<file path="src/rtl/vpu_llm_phase_sequencer_if.sv">
// Issue/response port between the inference self-test sequencer and the VPU.
// The sequencer is the master: it offers operations and absorbs results.
interface vpu_llm_phase_sequencer_if #(
  parameter int DATA_W = 32
);
  logic              issue_valid;
  logic              issue_ready;
  logic [1:0]        issue_op;
  logic [15:0]       issue_idx;
  logic              rsp_valid;
  logic [DATA_W-1:0] rsp_data;

  modport master (
    output issue_valid,
    output issue_op,
    output issue_idx,
    input  issue_ready,
    input  rsp_valid,
    input  rsp_data
  );

  modport slave (
    input  issue_valid,
    input  issue_op,
    input  issue_idx,
    output issue_ready,
    output rsp_valid,
    output rsp_data
  );
endinterface

</file>
<file path="src/rtl/vpu_llm_phase_sequencer.sv">
// Runs the GEMV / dot / MAC-stress self-test phases on the VPU, bounds in-flight
// operations, checksums results per phase and reports pass or fail with a cause.
module vpu_llm_phase_sequencer #(
  parameter int                DATA_W          = 32,
  parameter int                GEMV_OPS        = 16,
  parameter int                DOT_OPS         = 8,
  parameter int                STRESS_OPS      = 64,
  parameter int                MAX_OUTSTANDING = 4,
  parameter int                TIMEOUT_CYCLES  = 4096,
  parameter logic [DATA_W-1:0] GOLDEN_GEMV     = '0,
  parameter logic [DATA_W-1:0] GOLDEN_DOT      = '0,
  parameter logic [DATA_W-1:0] GOLDEN_STRESS   = '0
) (
  input  logic                             clk,
  input  logic                             rst_n,
  input  logic                             start,
  vpu_llm_phase_sequencer_if.master        vpu,
  output logic                             busy,
  output logic                             done,
  output logic                             pass,
  output logic                             fail,
  output logic [1:0]                       fail_phase,
  output logic [1:0]                       fail_code,
  output logic [31:0]                      total_ops,
  output logic [2:0]                       state_o
);

  typedef enum logic [2:0] {
    ST_IDLE  = 3'd0,
    ST_RUN   = 3'd1,
    ST_CHECK = 3'd2,
    ST_PASS  = 3'd3,
    ST_FAIL  = 3'd4
  } state_t;

  localparam int               OUT_W       = $clog2(MAX_OUTSTANDING + 1);
  localparam logic [OUT_W-1:0] OUT_MAX     = OUT_W'(MAX_OUTSTANDING);
  // Watchdog trips on the edge where it would reach TIMEOUT_CYCLES-1.
  localparam int               WD_LAST_INT = (TIMEOUT_CYCLES > 1) ? TIMEOUT_CYCLES - 2 : 0;
  localparam logic [31:0]      WD_LAST     = 32'(WD_LAST_INT);

  localparam logic [1:0] FC_MISMATCH = 2'd0;
  localparam logic [1:0] FC_TIMEOUT  = 2'd1;
  localparam logic [1:0] FC_SPURIOUS = 2'd2;

  state_t            state_q, state_d;
  logic [1:0]        phase_q, phase_d;
  logic [15:0]       issued_q, issued_d;
  logic [OUT_W-1:0]  outstanding_q, outstanding_d;
  logic [DATA_W-1:0] acc_q, acc_d;
  logic [31:0]       watchdog_q, watchdog_d;
  logic [31:0]       total_ops_q, total_ops_d;
  logic [1:0]        fail_phase_q, fail_phase_d;
  logic [1:0]        fail_code_q, fail_code_d;

  logic [15:0]       phase_len;
  logic [DATA_W-1:0] phase_golden;
  logic              issue_valid_w;
  logic              handshake;
  logic              rsp_w;

  always_comb begin
    phase_len    = '0;
    phase_golden = '0;
    case (phase_q)
      2'd0: begin
        phase_len    = 16'(GEMV_OPS);
        phase_golden = GOLDEN_GEMV;
      end
      2'd1: begin
        phase_len    = 16'(DOT_OPS);
        phase_golden = GOLDEN_DOT;
      end
      2'd2: begin
        phase_len    = 16'(STRESS_OPS);
        phase_golden = GOLDEN_STRESS;
      end
      default: begin
        phase_len    = '0;
        phase_golden = '0;
      end
    endcase
  end

  // Offer is decoded from registers only so issue_ready never loops back.
  assign issue_valid_w = (state_q == ST_RUN) && (issued_q < phase_len) &&
                         (outstanding_q < OUT_MAX);
  assign handshake     = issue_valid_w && vpu.issue_ready;
  assign rsp_w         = vpu.rsp_valid;

  assign vpu.issue_valid = issue_valid_w;
  assign vpu.issue_op    = phase_q;
  assign vpu.issue_idx   = issued_q;

  always_comb begin
    state_d       = state_q;
    phase_d       = phase_q;
    issued_d      = issued_q;
    outstanding_d = outstanding_q;
    acc_d         = acc_q;
    watchdog_d    = watchdog_q;
    total_ops_d   = total_ops_q;
    fail_phase_d  = fail_phase_q;
    fail_code_d   = fail_code_q;

    case (state_q)
      ST_IDLE, ST_PASS, ST_FAIL: begin
        if (start) begin
          state_d       = ST_RUN;
          phase_d       = '0;
          issued_d      = '0;
          outstanding_d = '0;
          acc_d         = '0;
          watchdog_d    = '0;
          total_ops_d   = '0;
          fail_phase_d  = '0;
          fail_code_d   = '0;
        end
      end

      ST_RUN: begin
        if (rsp_w && (outstanding_q == '0)) begin
          state_d      = ST_FAIL;
          fail_phase_d = phase_q;
          fail_code_d  = FC_SPURIOUS;
        end else if ((issued_q == phase_len) && (outstanding_q == '0)) begin
          state_d = ST_CHECK;
        end else begin
          if (handshake) begin
            issued_d = issued_q + 16'd1;
          end
          if (rsp_w) begin
            acc_d       = acc_q + vpu.rsp_data;
            total_ops_d = total_ops_q + 32'd1;
          end
          case ({handshake, rsp_w})
            2'b10:   outstanding_d = outstanding_q + 1'b1;
            2'b01:   outstanding_d = outstanding_q - 1'b1;
            default: outstanding_d = outstanding_q;
          endcase
          if (handshake || rsp_w) begin
            watchdog_d = '0;
          end else if (watchdog_q == WD_LAST) begin
            state_d      = ST_FAIL;
            fail_phase_d = phase_q;
            fail_code_d  = FC_TIMEOUT;
          end else begin
            watchdog_d = watchdog_q + 32'd1;
          end
        end
      end

      ST_CHECK: begin
        if (acc_q != phase_golden) begin
          state_d      = ST_FAIL;
          fail_phase_d = phase_q;
          fail_code_d  = FC_MISMATCH;
        end else if (phase_q == 2'd2) begin
          state_d = ST_PASS;
        end else begin
          state_d    = ST_RUN;
          phase_d    = phase_q + 2'd1;
          issued_d   = '0;
          acc_d      = '0;
          watchdog_d = '0;
        end
      end

      default: state_d = ST_IDLE;
    endcase
  end

  always_ff @(posedge clk) begin
    if (!rst_n) begin
      state_q       <= ST_IDLE;
      phase_q       <= '0;
      issued_q      <= '0;
      outstanding_q <= '0;
      acc_q         <= '0;
      watchdog_q    <= '0;
      total_ops_q   <= '0;
      fail_phase_q  <= '0;
      fail_code_q   <= '0;
    end else begin
      state_q       <= state_d;
      phase_q       <= phase_d;
      issued_q      <= issued_d;
      outstanding_q <= outstanding_d;
      acc_q         <= acc_d;
      watchdog_q    <= watchdog_d;
      total_ops_q   <= total_ops_d;
      fail_phase_q  <= fail_phase_d;
      fail_code_q   <= fail_code_d;
    end
  end

  assign busy       = (state_q == ST_RUN) || (state_q == ST_CHECK);
  assign done       = (state_q == ST_PASS) || (state_q == ST_FAIL);
  assign pass       = (state_q == ST_PASS);
  assign fail       = (state_q == ST_FAIL);
  assign fail_phase = fail_phase_q;
  assign fail_code  = fail_code_q;
  assign total_ops  = total_ops_q;
  assign state_o    = state_q;

endmodule

</file>
<file path="src/flat_wrapper.sv">
// flat-port wrapper written by rule: the top's interface ports become plain ports
module vpu_llm_phase_sequencer_flat 
#(
  parameter int                DATA_W          = 32,
  parameter int                GEMV_OPS        = 16,
  parameter int                DOT_OPS         = 8,
  parameter int                STRESS_OPS      = 64,
  parameter int                MAX_OUTSTANDING = 4,
  parameter int                TIMEOUT_CYCLES  = 4096,
  parameter logic [DATA_W-1:0] GOLDEN_GEMV     = '0,
  parameter logic [DATA_W-1:0] GOLDEN_DOT      = '0,
  parameter logic [DATA_W-1:0] GOLDEN_STRESS   = '0
)
  (clk, rst_n, start, busy, done, pass, fail, fail_phase, fail_code, total_ops, state_o, vpu_issue_valid, vpu_issue_op, vpu_issue_idx, vpu_issue_ready, vpu_rsp_valid, vpu_rsp_data);
  vpu_llm_phase_sequencer_if #(.DATA_W(DATA_W)) vpu_i ();
  input  logic clk;
  input  logic rst_n;
  input  logic start;
  output logic busy;
  output logic done;
  output logic pass;
  output logic fail;
  output logic [1:0] fail_phase;
  output logic [1:0] fail_code;
  output logic [31:0] total_ops;
  output logic [2:0] state_o;
  output wire logic [$bits(vpu_i.issue_valid)-1:0] vpu_issue_valid;
  output wire logic [$bits(vpu_i.issue_op)-1:0] vpu_issue_op;
  output wire logic [$bits(vpu_i.issue_idx)-1:0] vpu_issue_idx;
  input wire logic [$bits(vpu_i.issue_ready)-1:0] vpu_issue_ready;
  input wire logic [$bits(vpu_i.rsp_valid)-1:0] vpu_rsp_valid;
  input wire logic [$bits(vpu_i.rsp_data)-1:0] vpu_rsp_data;
  assign vpu_issue_valid = vpu_i.issue_valid;
  assign vpu_issue_op = vpu_i.issue_op;
  assign vpu_issue_idx = vpu_i.issue_idx;
  assign vpu_i.issue_ready = vpu_issue_ready;
  assign vpu_i.rsp_valid = vpu_rsp_valid;
  assign vpu_i.rsp_data = vpu_rsp_data;
  vpu_llm_phase_sequencer #(.DATA_W(DATA_W), .GEMV_OPS(GEMV_OPS), .DOT_OPS(DOT_OPS), .STRESS_OPS(STRESS_OPS), .MAX_OUTSTANDING(MAX_OUTSTANDING), .TIMEOUT_CYCLES(TIMEOUT_CYCLES), .GOLDEN_GEMV(GOLDEN_GEMV), .GOLDEN_DOT(GOLDEN_DOT), .GOLDEN_STRESS(GOLDEN_STRESS)) u_core (.clk(clk), .rst_n(rst_n), .start(start), .vpu(vpu_i), .busy(busy), .done(done), .pass(pass), .fail(fail), .fail_phase(fail_phase), .fail_code(fail_code), .total_ops(total_ops), .state_o(state_o));
endmodule
</file>
<file path="config.mk">
export PLATFORM = ihp-sg13g2
export DESIGN_NAME = vpu_llm_phase_sequencer_flat
export DESIGN_NICKNAME = d
export VERILOG_FILES = /design/src/rtl/vpu_llm_phase_sequencer_if.sv /design/src/rtl/vpu_llm_phase_sequencer.sv /design/src/flat_wrapper.sv
export SDC_FILE = /design/constraint.sdc
export NUM_CORES = 1
export LEC_CHECK = 0
export ABC_AREA = 1
export BUFFER_PORTS_ARGS = -buffer_cell sg13g2_buf_4
export CORE_MARGIN = 22
export CORE_UTILIZATION = 35
export DETAILED_ROUTE_END_ITERATION = 6
export MAX_ROUTING_LAYER = Metal4
export PLACE_DENSITY = 0.54
export RECOVER_POWER = 100
export SYNTH_ARGS = -nofsm -noshare
export SYNTH_HDL_FRONTEND = slang
export SYNTH_SLANG_ARGS = --single-unit
</file>
<file path="constraint.sdc">
create_clock -name clk -period 3.25 [get_ports clk]
set_input_delay 0.1625 -clock clk [delete_from_list [all_inputs] [get_ports clk]]
set_output_delay 0.1625 -clock clk [all_outputs]
set_load 0.02 [all_outputs]
</file>
# Word-level counts from Yosys, hierarchy flattened
# Index checks and enable logic that the tools add are counted.
op_classes:
  order_cmp: 2
  eq_ne: 25
  mux: 53
  n_addsub: 7
  n_reduce_logical: 24
ops:
  columns: ["op", "count"]
  rows:
  - ["$mux W32", 13]
  - ["$pmux W32 S3", 2]
  - ["$mux W16", 6]
  - ["$add A32 B1 Y32 const B", 2]
  - ["$pmux W32 S2", 1]
  - ["$pmux W16 S3", 1]
  - ["$add A32 B32 Y32", 1]
  - ["$eq A32 B12 Y1 const B", 1]
  - ["$reduce_bool A32 Y1", 1]
  - ["$mux W2", 14]
  - ["$mux W3", 9]
  - ["$pmux W7 S3", 1]
  - ["$reduce_and A7 Y1", 3]
  - ["$add A16 B1 Y16 const B", 1]
  - ["$eq A16 B7 Y1", 1]
  - ["$lt A16 B7 Y1", 1]
  - ["$ne A2 B2 Y1 const B", 6]
  - ["$pmux W2 S3", 2]
  - ["$pmux W3 S2", 2]
  - ["$reduce_and A5 Y1", 2]
  - ["$ne A3 B2 Y1 const B", 3]
  - ["$pmux W3 S3", 1]
  - ["$eq A3 B2 Y1 const B", 2]
  - ["$logic_not A3 Y1", 2]
  - ["other kinds (23)", 33]
totals:
  output_inout_bits: 62
  regBits: 124
  wordCells: 120
  inputBits: 37

# Longest topological paths before layout
# Gate-level depths: netlist of run 1.
depth:
  ltp_word: 11
  mapped_depth: 39
  mapped_depth_nobuf: 39

# Worst setup path before layout of run 1
# OpenSTA, ideal clock, no wires.
synth_timing:
  path_type: "flip-flop to flip-flop"
  start: "register u_core.total_ops_q[1] (netlist: u_core.total_ops[1])"
  end: "register u_core.total_ops_q[30] (netlist: u_core.total_ops[30])"
  path_buffers: 0
  required_ps: 3128
  path_slack_ps: 748
  arrival_ps: 2379
  setup_time_ps: 122
  path_stages_with_launch: 40
  synth_period_minus_slack_ps: 2502
  cell_sequence: "dfrbpq_1 nand2_2 nor2_2 inv_2 nor2_2 inv_2 nor2b_2 nand4_1 nor2b_2 nand3_1 nor2b_2 nand4_1 nor2b_2 nand2_2 nor2_2 inv_2 nor2_2 inv_2 [4 not listed] nor3_2 inv_2 nor2_2 inv_2 nor2_2 inv_2 nor2_2 inv_2 nor2_2 inv_2 nor2_2 inv_2 nor2_2 inv_2 nor2_2 xor2_1 a22oi_1 nor2_1"
synth_via:
  elab_chain_len: 5
synth_rtl:
  columns: ["element", "line_no", "rtl"]
  rows:
  - ["start, declared", "vpu_llm_phase_sequencer.sv:52", "logic [31:0] total_ops_q, total_ops_d;"]
  - ["start signal, assigned", "vpu_llm_phase_sequencer.sv:191", "total_ops_q <= total_ops_d;"]
  - ["$add A32 B1 Y32", "vpu_llm_phase_sequencer.sv:134", "total_ops_d = total_ops_q + 32'd1;"]
  - ["$mux W32", "vpu_llm_phase_sequencer.sv:132", "if (rsp_w) begin"]
  - ["$mux W32", "vpu_llm_phase_sequencer.sv:126", "end else if ((issued_q == phase_len) && (outstanding_q == '0)) begin"]
  - ["$mux W32", "vpu_llm_phase_sequencer.sv:122", "if (rsp_w && (outstanding_q == '0)) begin"]
  - ["$pmux W32 S2", "vpu_llm_phase_sequencer.sv:106", "case (state_q)"]
# No other way between the ends. The select of a mux whose other input is x is not followed.
# A chain may end at the register's enable or synchronous reset.

# Worst setup path in the final report of run 1
# Same ends and word-level chain as after synthesis.

==> results of run 1 <==
area by class of cell:
class	count	area [sq um]	area share [%]
inverters	131	738	4.32
tie cells	124	900	5.27
clock inverters	4	21.8	0.127
flip-flops and latches	124	6070	35.5
multi-input cells	740	6600	38.6
clock buffers	49	1500	8.80
repair buffers	135	1250	7.30
per-stage QoR:
| step | power (uW) | instances |
|---|---|---|
| floorplan | 2930 | 1146 |
| global placement | 3290 | 1254 |
| detailed placement | 3290 | 1254 |
| CTS | 5370 | 1307 |
| global route | 5540 | 1307 |
| finish | 5270 | 1307 |
final timing paths:
kind / from / end / slack (ns) / cells after the start
worst max-delay path: u_core.total_ops[1] / u_core.total_ops[30] / 0.47 / 39
worst min register to register: u_core.watchdog_q[6] / u_core.watchdog_q[6] / 0.29 / 1
worst min-delay path: rst_n / u_core.vpu.issue_idx[0] / 0.07 / 3
worst max register to register: u_core.total_ops[1] / u_core.total_ops[30] / 0.47 / 39
state kept, by name, summed over array words and instances, names as in the netlist:
signal,count
u_core.vpu.issue_idx,16
u_core.total_ops,32
u_core.state_o,3
u_core.fail_phase,2
u_core.vpu.issue_op,2
u_core.outstanding_q,3
u_core.acc_q,32
u_core.watchdog_q,32
u_core.fail_code,2
layer usage:
metal / part of all wire [%] / vias up / track usage, % / routed length (um)
Metal1: - / 3865 / - / -
Metal2: 54 / 3016 / 15.7 / 14900
Metal3: 44 / 83 / 10.3 / 12100
Metal4: 1.5 / 0 / 0 / 413
Metal5: 0 / - / - / 0
power by group:
part           total (uW)  switching [uW]  internal, uW
sequential           2280            62.6          2220
combinational         927             628           299
clock                2060             602          1460
total                5270            1290          3980
critical path: cells and delay by family, from the launching register on:
family	cells	cell delay, ns
simple gates	24	1.71
flops	1	0.22
compound gates	1	0.06
buf+inv	13	0.54
xor+xnor	1	0.11
logic make-up after synthesis:
group | count (synthesis) | share of synthesized area, %
compound gates | 149 | 10.9
flops | 124 | 44.4
other cells | 1 | 0.0531
xor+xnor | 19 | 2.02
buf+inv | 158 | 6.95
simple gates | 572 | 35.7
placed cells by master, fill, tap and decap left out, drive strengths merged, types with 30 or more instances in the layout:
cell,n
a21oi,89
nand3,45
nor2,144
nor3,54
inv,135
dfrbpq,124
tiehi,124
nand2,222
buf,184
o21ai,30
==> results.md, run 1 <==
* Status: complete, but fails checks
* Failing checks: max-fanout violations
* Peak VDD IR at 5.94 mV
* DRC at 0
* Detailed placement HPWL at 21.8 mm
* Critical Path RT at 3.50 ns
* Period utilization at 85.5%
* H-tree depth at 5
* Routability cong. at 0.603
* Initial antenna violation count at 0
* Area post-placement at 0.0161 sq mm
* Post-CTS setup buffer count at 0
* Hold Path Class: primary input to register
* LEAKAGE at 1.42 uW
* Worst Path Max Fanout at 4
* PD cells at 308 mW/mm^2
* Synth cell types at 33
* Row Count at 52
* Max-Cap Viols at 0
* Tap Cells at 0
* Clock sink total at 124
* CTS tree: done
* Worst skew pair latency at 0.37 ns
* Root buf cell: buf_8
* Fraction of layout cells with a size suffix above 1 at 11.6%
* Data arrival time of the worst path at 3.03 ns
* Total Routing Usage GR at 8.82%
* Worst hold slack at 0.0698 ns
* Vias/cell at 5.33
* Starting density of the core at 35.3%
* Unrepaired setup endpoints after global routing: false
* Clock transition at path regs at 0.03 ns
* Vias at 6964
* Count leader, synth: nand2_1
* Top area cells in the synthesized netlist: dfrbpq_1, nand2_1, nor2_1, a21oi_1, inv_1
* Crit-path max cell delay at 0.22 ns
* Ys flop type: dfrbpq_1
* Post-synthesis cell type with the largest combined area: dfrbpq_1
* Max-fanout violation count at 1
* Layout net count at 1342
* Synthesized area per cell at 13.4 sq um
* Syn Inst Count at 1023
* Design Area, Final at 0.0171 sq mm
* Largest net degree at the start of global routing at 17
* Crit. End Element: register
* Register area share after synthesis at 44.4%
* CTS max path bufs at 3
* Remaining global-route overflow at 0
* Die Span Y at 242 um
* Slowest-stage cell, CP: dfrbpq_1
* IO buf count at 98
* Final setup vio count at 0
* Post-route minimum period at 2.78 ns
* Setup TNS at 0 ns
* Flops & latches, synth at 124
* Worst slack, placed at 0.560 ns
* DRT Pass-1 Iters at 4
* Final core occ at 44.1%
* Antenna violation net count after detailed routing at 0
* Final Max Slew Viols at 0
* Drt total wl at 27.4 mm
* First-pass GRT wire length at 44.4 mm
* Synthesized area at 0.0137 sq mm
* Core area at 0.0388 sq mm
* Least-Margin Pin Slew at 0.410 ns
* CP Class: register to register
* Commonest cells post-synth: nand2_1, nor2_1, dfrbpq_1
* Max_slew headroom at 83.6%
* Total number of yosys warnings at 1
* Antenna cells at 0
* Post-CTS sizing at 0
* Top Ports at 99
* Area delta synth->final at 25.0%
* Wire per inst at 21.0 um
* Worst clock skew at 0.00978 ns
* Final worst slack at 0.470 ns
* Number of DRC markers in iteration 0 at 196
* Vias in the first global route at 7198
* TritonCTS Buffers at 49
* Yosys top cell area share at 44.4%
* Type of origin of the critical path: register
* Die width at 242 um
* # hold bufs at CTS at 0
* DIE AREA at 0.0584 sq mm
* FMAX at 0.360 GHz
* # fillers at 2473
* Hold Vio Cnt, Final at 0
Power figures use the tool's default switching activity.
==> run 2, diff against run 1 <==
Settings changed: ABC_AREA 1 to not set, GPL_TIMING_DRIVEN set to 0, PLACE_DENSITY 0.54 to 0.53.
==> results.md, run 2 <==
* Status: complete, but fails checks
* Failing checks: max-fanout violations
* DRT Pass-1 Iters at 5
* TritonCTS Buffers at 49
* Combinational power share at 15.7%
* CTS max path bufs at 3
* FMAX at 0.346 GHz
* Final setup vio count at 0
* Max_slew headroom at 84.3%
* Vias at 7935
* Final worst slack at 0.356 ns
* Initial antenna violation count at 0
* Register area share after synthesis at 39.3%
* FF-to-FF Start: u_core.acc_q[9]
* Antenna cells at 0
* Yosys top cell area share at 39.3%
* Metal3 usage at 12.2%
* Worst skew pair latency at 0.38 ns
* DRC at 0
* Hold Path End: u_core.acc_q[14]
* Worst slack, placed at 0.109 ns
* Synth cell types at 35
* Hold Path Origin: vpu_rsp_data[14]
* Total Routing Usage GR at 10.1%
* Final core occ at 43.5%
* Worst clock skew at 0.0216 ns
* Hold Vio Cnt, Final at 0
* H-tree depth at 5
* Row Count at 55
* Layout net count at 1419
* Metal4 Usage GRT at 0%
* Wire per inst at 25.5 um
* Post-synthesis cell type with the largest combined area: dfrbpq_1
* Psw at 1130 uW
* Detailed placement HPWL at 27.6 mm
* Core area at 0.0436 sq mm
* Syn Inst Count at 1076
* Worst Hold Depth at 4
* CTS tree: done
* Clock power frac at 41.4%
* Clock transition at path regs at 0.03 ns
* Flops & latches, synth at 124
* Most frequent cells in the layout: buf_1, nor2_1, dfrbpq_1, tiehi, a21oi_1
* Starting density of the core at 35.4%
* Final Max Slew Viols at 0
* Critical Path RT at 3.50 ns
* Top area cells in the synthesized netlist: dfrbpq_1, nor2_1, a21oi_1, o21ai_1, nand2_1
* Least-Margin Pin Slew at 0.393 ns
* First-pass GRT wire length at 54.4 mm
* CP Class: register to register
* Die width at 254 um
* Gr busiest metal: Metal2
* Top Ports at 99
* Synthesized area per cell at 14.4 sq um
* Peak VDD IR at 5.51 mV
* Root buf cell: buf_8
* Vias in the first global route at 7987
* Count leader, synth: nor2_1
* Worst Path Max Fanout at 8
* Cell Int Power at 3890 uW
* Area delta synth->final at 22.7%
* Routed Metal4 length at 883 um
* Tap Cells at 0
* Sequential cell fraction of total power at 43.0%
* Fraction of layout cells with a size suffix above 1 at 9.10%
* Period utilization at 89.1%
* IO buf count at 85
* Remaining global-route overflow at 0
* Type of origin of the critical path: register
* Vias/cell at 5.73
* Setup TNS at 0 ns
* Flop-to-flop setup slack at 0.36 ns
* Commonest cells post-synth: nor2_1, dfrbpq_1, a21oi_1
* Number of DRC markers in iteration 0 at 412
* Routability cong. at 0.648
* Total number of yosys warnings at 1
* Metal2 Use GR at 17.5%
* Synthesized area at 0.0154 sq mm
* PD cells at 265 mW/mm^2
* LEAKAGE at 1.62 uW
* Post-route minimum period at 2.89 ns
* Data arrival time of the worst path at 3.14 ns
* Largest net degree at the start of global routing at 17
* Die Span Y at 254 um
* Drt total wl at 35.3 mm
* Metal2 WL at 17.9 mm
* Sw frac at 22.5%
* Max-Cap Viols at 0
* # fillers at 2762
* Ys flop type: dfrbpq_1
* Antenna violation net count after detailed routing at 0
* Hold Path Class: primary input to register
* Metal3 WL at 16.5 mm
* DIE AREA at 0.0645 sq mm
* R2R depth at 18
* Unrepaired setup endpoints after global routing: false
* Area post-placement at 0.0179 sq mm
* Clock sink total at 124
* Crit. End Element: register
* R2R Path End: u_core.vpu.issue_idx[15]
* Design Area, Final at 0.0190 sq mm
* Max-fanout violation count at 1
run 2: through the flow:
stage | power (uW) | instances | hold slack, ns
detailed placement | 2970 | 1324 | 0.287
finish | 5020 | 1384 | 0.0771
global route | 5230 | 1384 | 0.0165
global placement | 2930 | 1284 | 0.286
CTS | 5070 | 1378 | 0.00986
floorplan | 2690 | 1199 | 0.265
run 2: layout make-up:
type	instances	area, sq um	share of cell area (%)
clock buffer	49	1500	7.94
sequential	124	6070	32.1
inverter	42	229	1.21
clock inverter	4	21.8	0.115
tie	124	900	4.75
multi-input combinational	813	8010	42.3
timing repair buffer	132	1180	6.20
buffer	96	1040	5.48
run 2: power groups by stage:
stage	clock network [uW]	logic [uW]	registers, uW
finish	2080	787	2160
global route	2190	877	2160
CTS	2110	801	2160
detailed placement	0	795	2180
global placement	0	750	2180
floorplan	0	522	2170
run 2: metal layers:
metal   part of all wire [%]  vias up
Metal5                     0        -
Metal4                   2.5        0
Metal3                    47      136
Metal2                    51     3528
Metal1                     -     4271
run 2: worst max path at each step:
stage,cells past startpoint,slack [ns],end,from
6_report,18,0.36,u_core.vpu.issue_idx[15],u_core.acc_q[9]
5_1_grt,18,0.10,u_core.acc_q[30],u_core.acc_q[9]
4_1_cts,16,0.08,u_core.vpu.issue_idx[15],u_core.acc_q[9]
3_5_place_dp,16,0.11,u_core.vpu.issue_idx[15],u_core.acc_q[9]
3_3_place_gp,14,0.46,u_core.vpu.issue_idx[15],u_core.acc_q[9]
2_1_floorplan,16,1.07,u_core.watchdog_q[20],u_core.vpu.issue_op[1]
run 2: critical path: stages, from the launching register on:
cell and delay (ns):
dfrbpq_1 0.18, buf_8 0.08, buf_1 0.13, nor4_1 0.27
nand4_1 0.15, buf_4 0.13, or3_1 0.17, a21o_1 0.14
a221oi_1 0.13, buf_1 0.13, and3_1 0.14, buf_1 0.10
buf_1 0.17, nor2b_1 0.12, nor3_2 0.17, and4_2 0.24
nand4_1 0.14, xor2_1 0.13, nor2_2 0.05
run 2: kinds of logic (layout without fill, tap and decap cells):
logic type	count (synthesis)	after routing	synth area share [%]
mux	5	5	0.588
flops	124	124	39.3
xor+xnor	82	82	7.71
simple gates	482	482	27.7
compound gates	244	244	16.0
buf+inv	138	323	8.60
other cells	1	124	0.0470
run 2: timing repair:
action	in CTS	in global routing
endpoints found under the hold margin	1	3
setup endpoints to repair	0	18
hold buffers	1	3
setup buffers	0	3
gates resized for setup	0	1
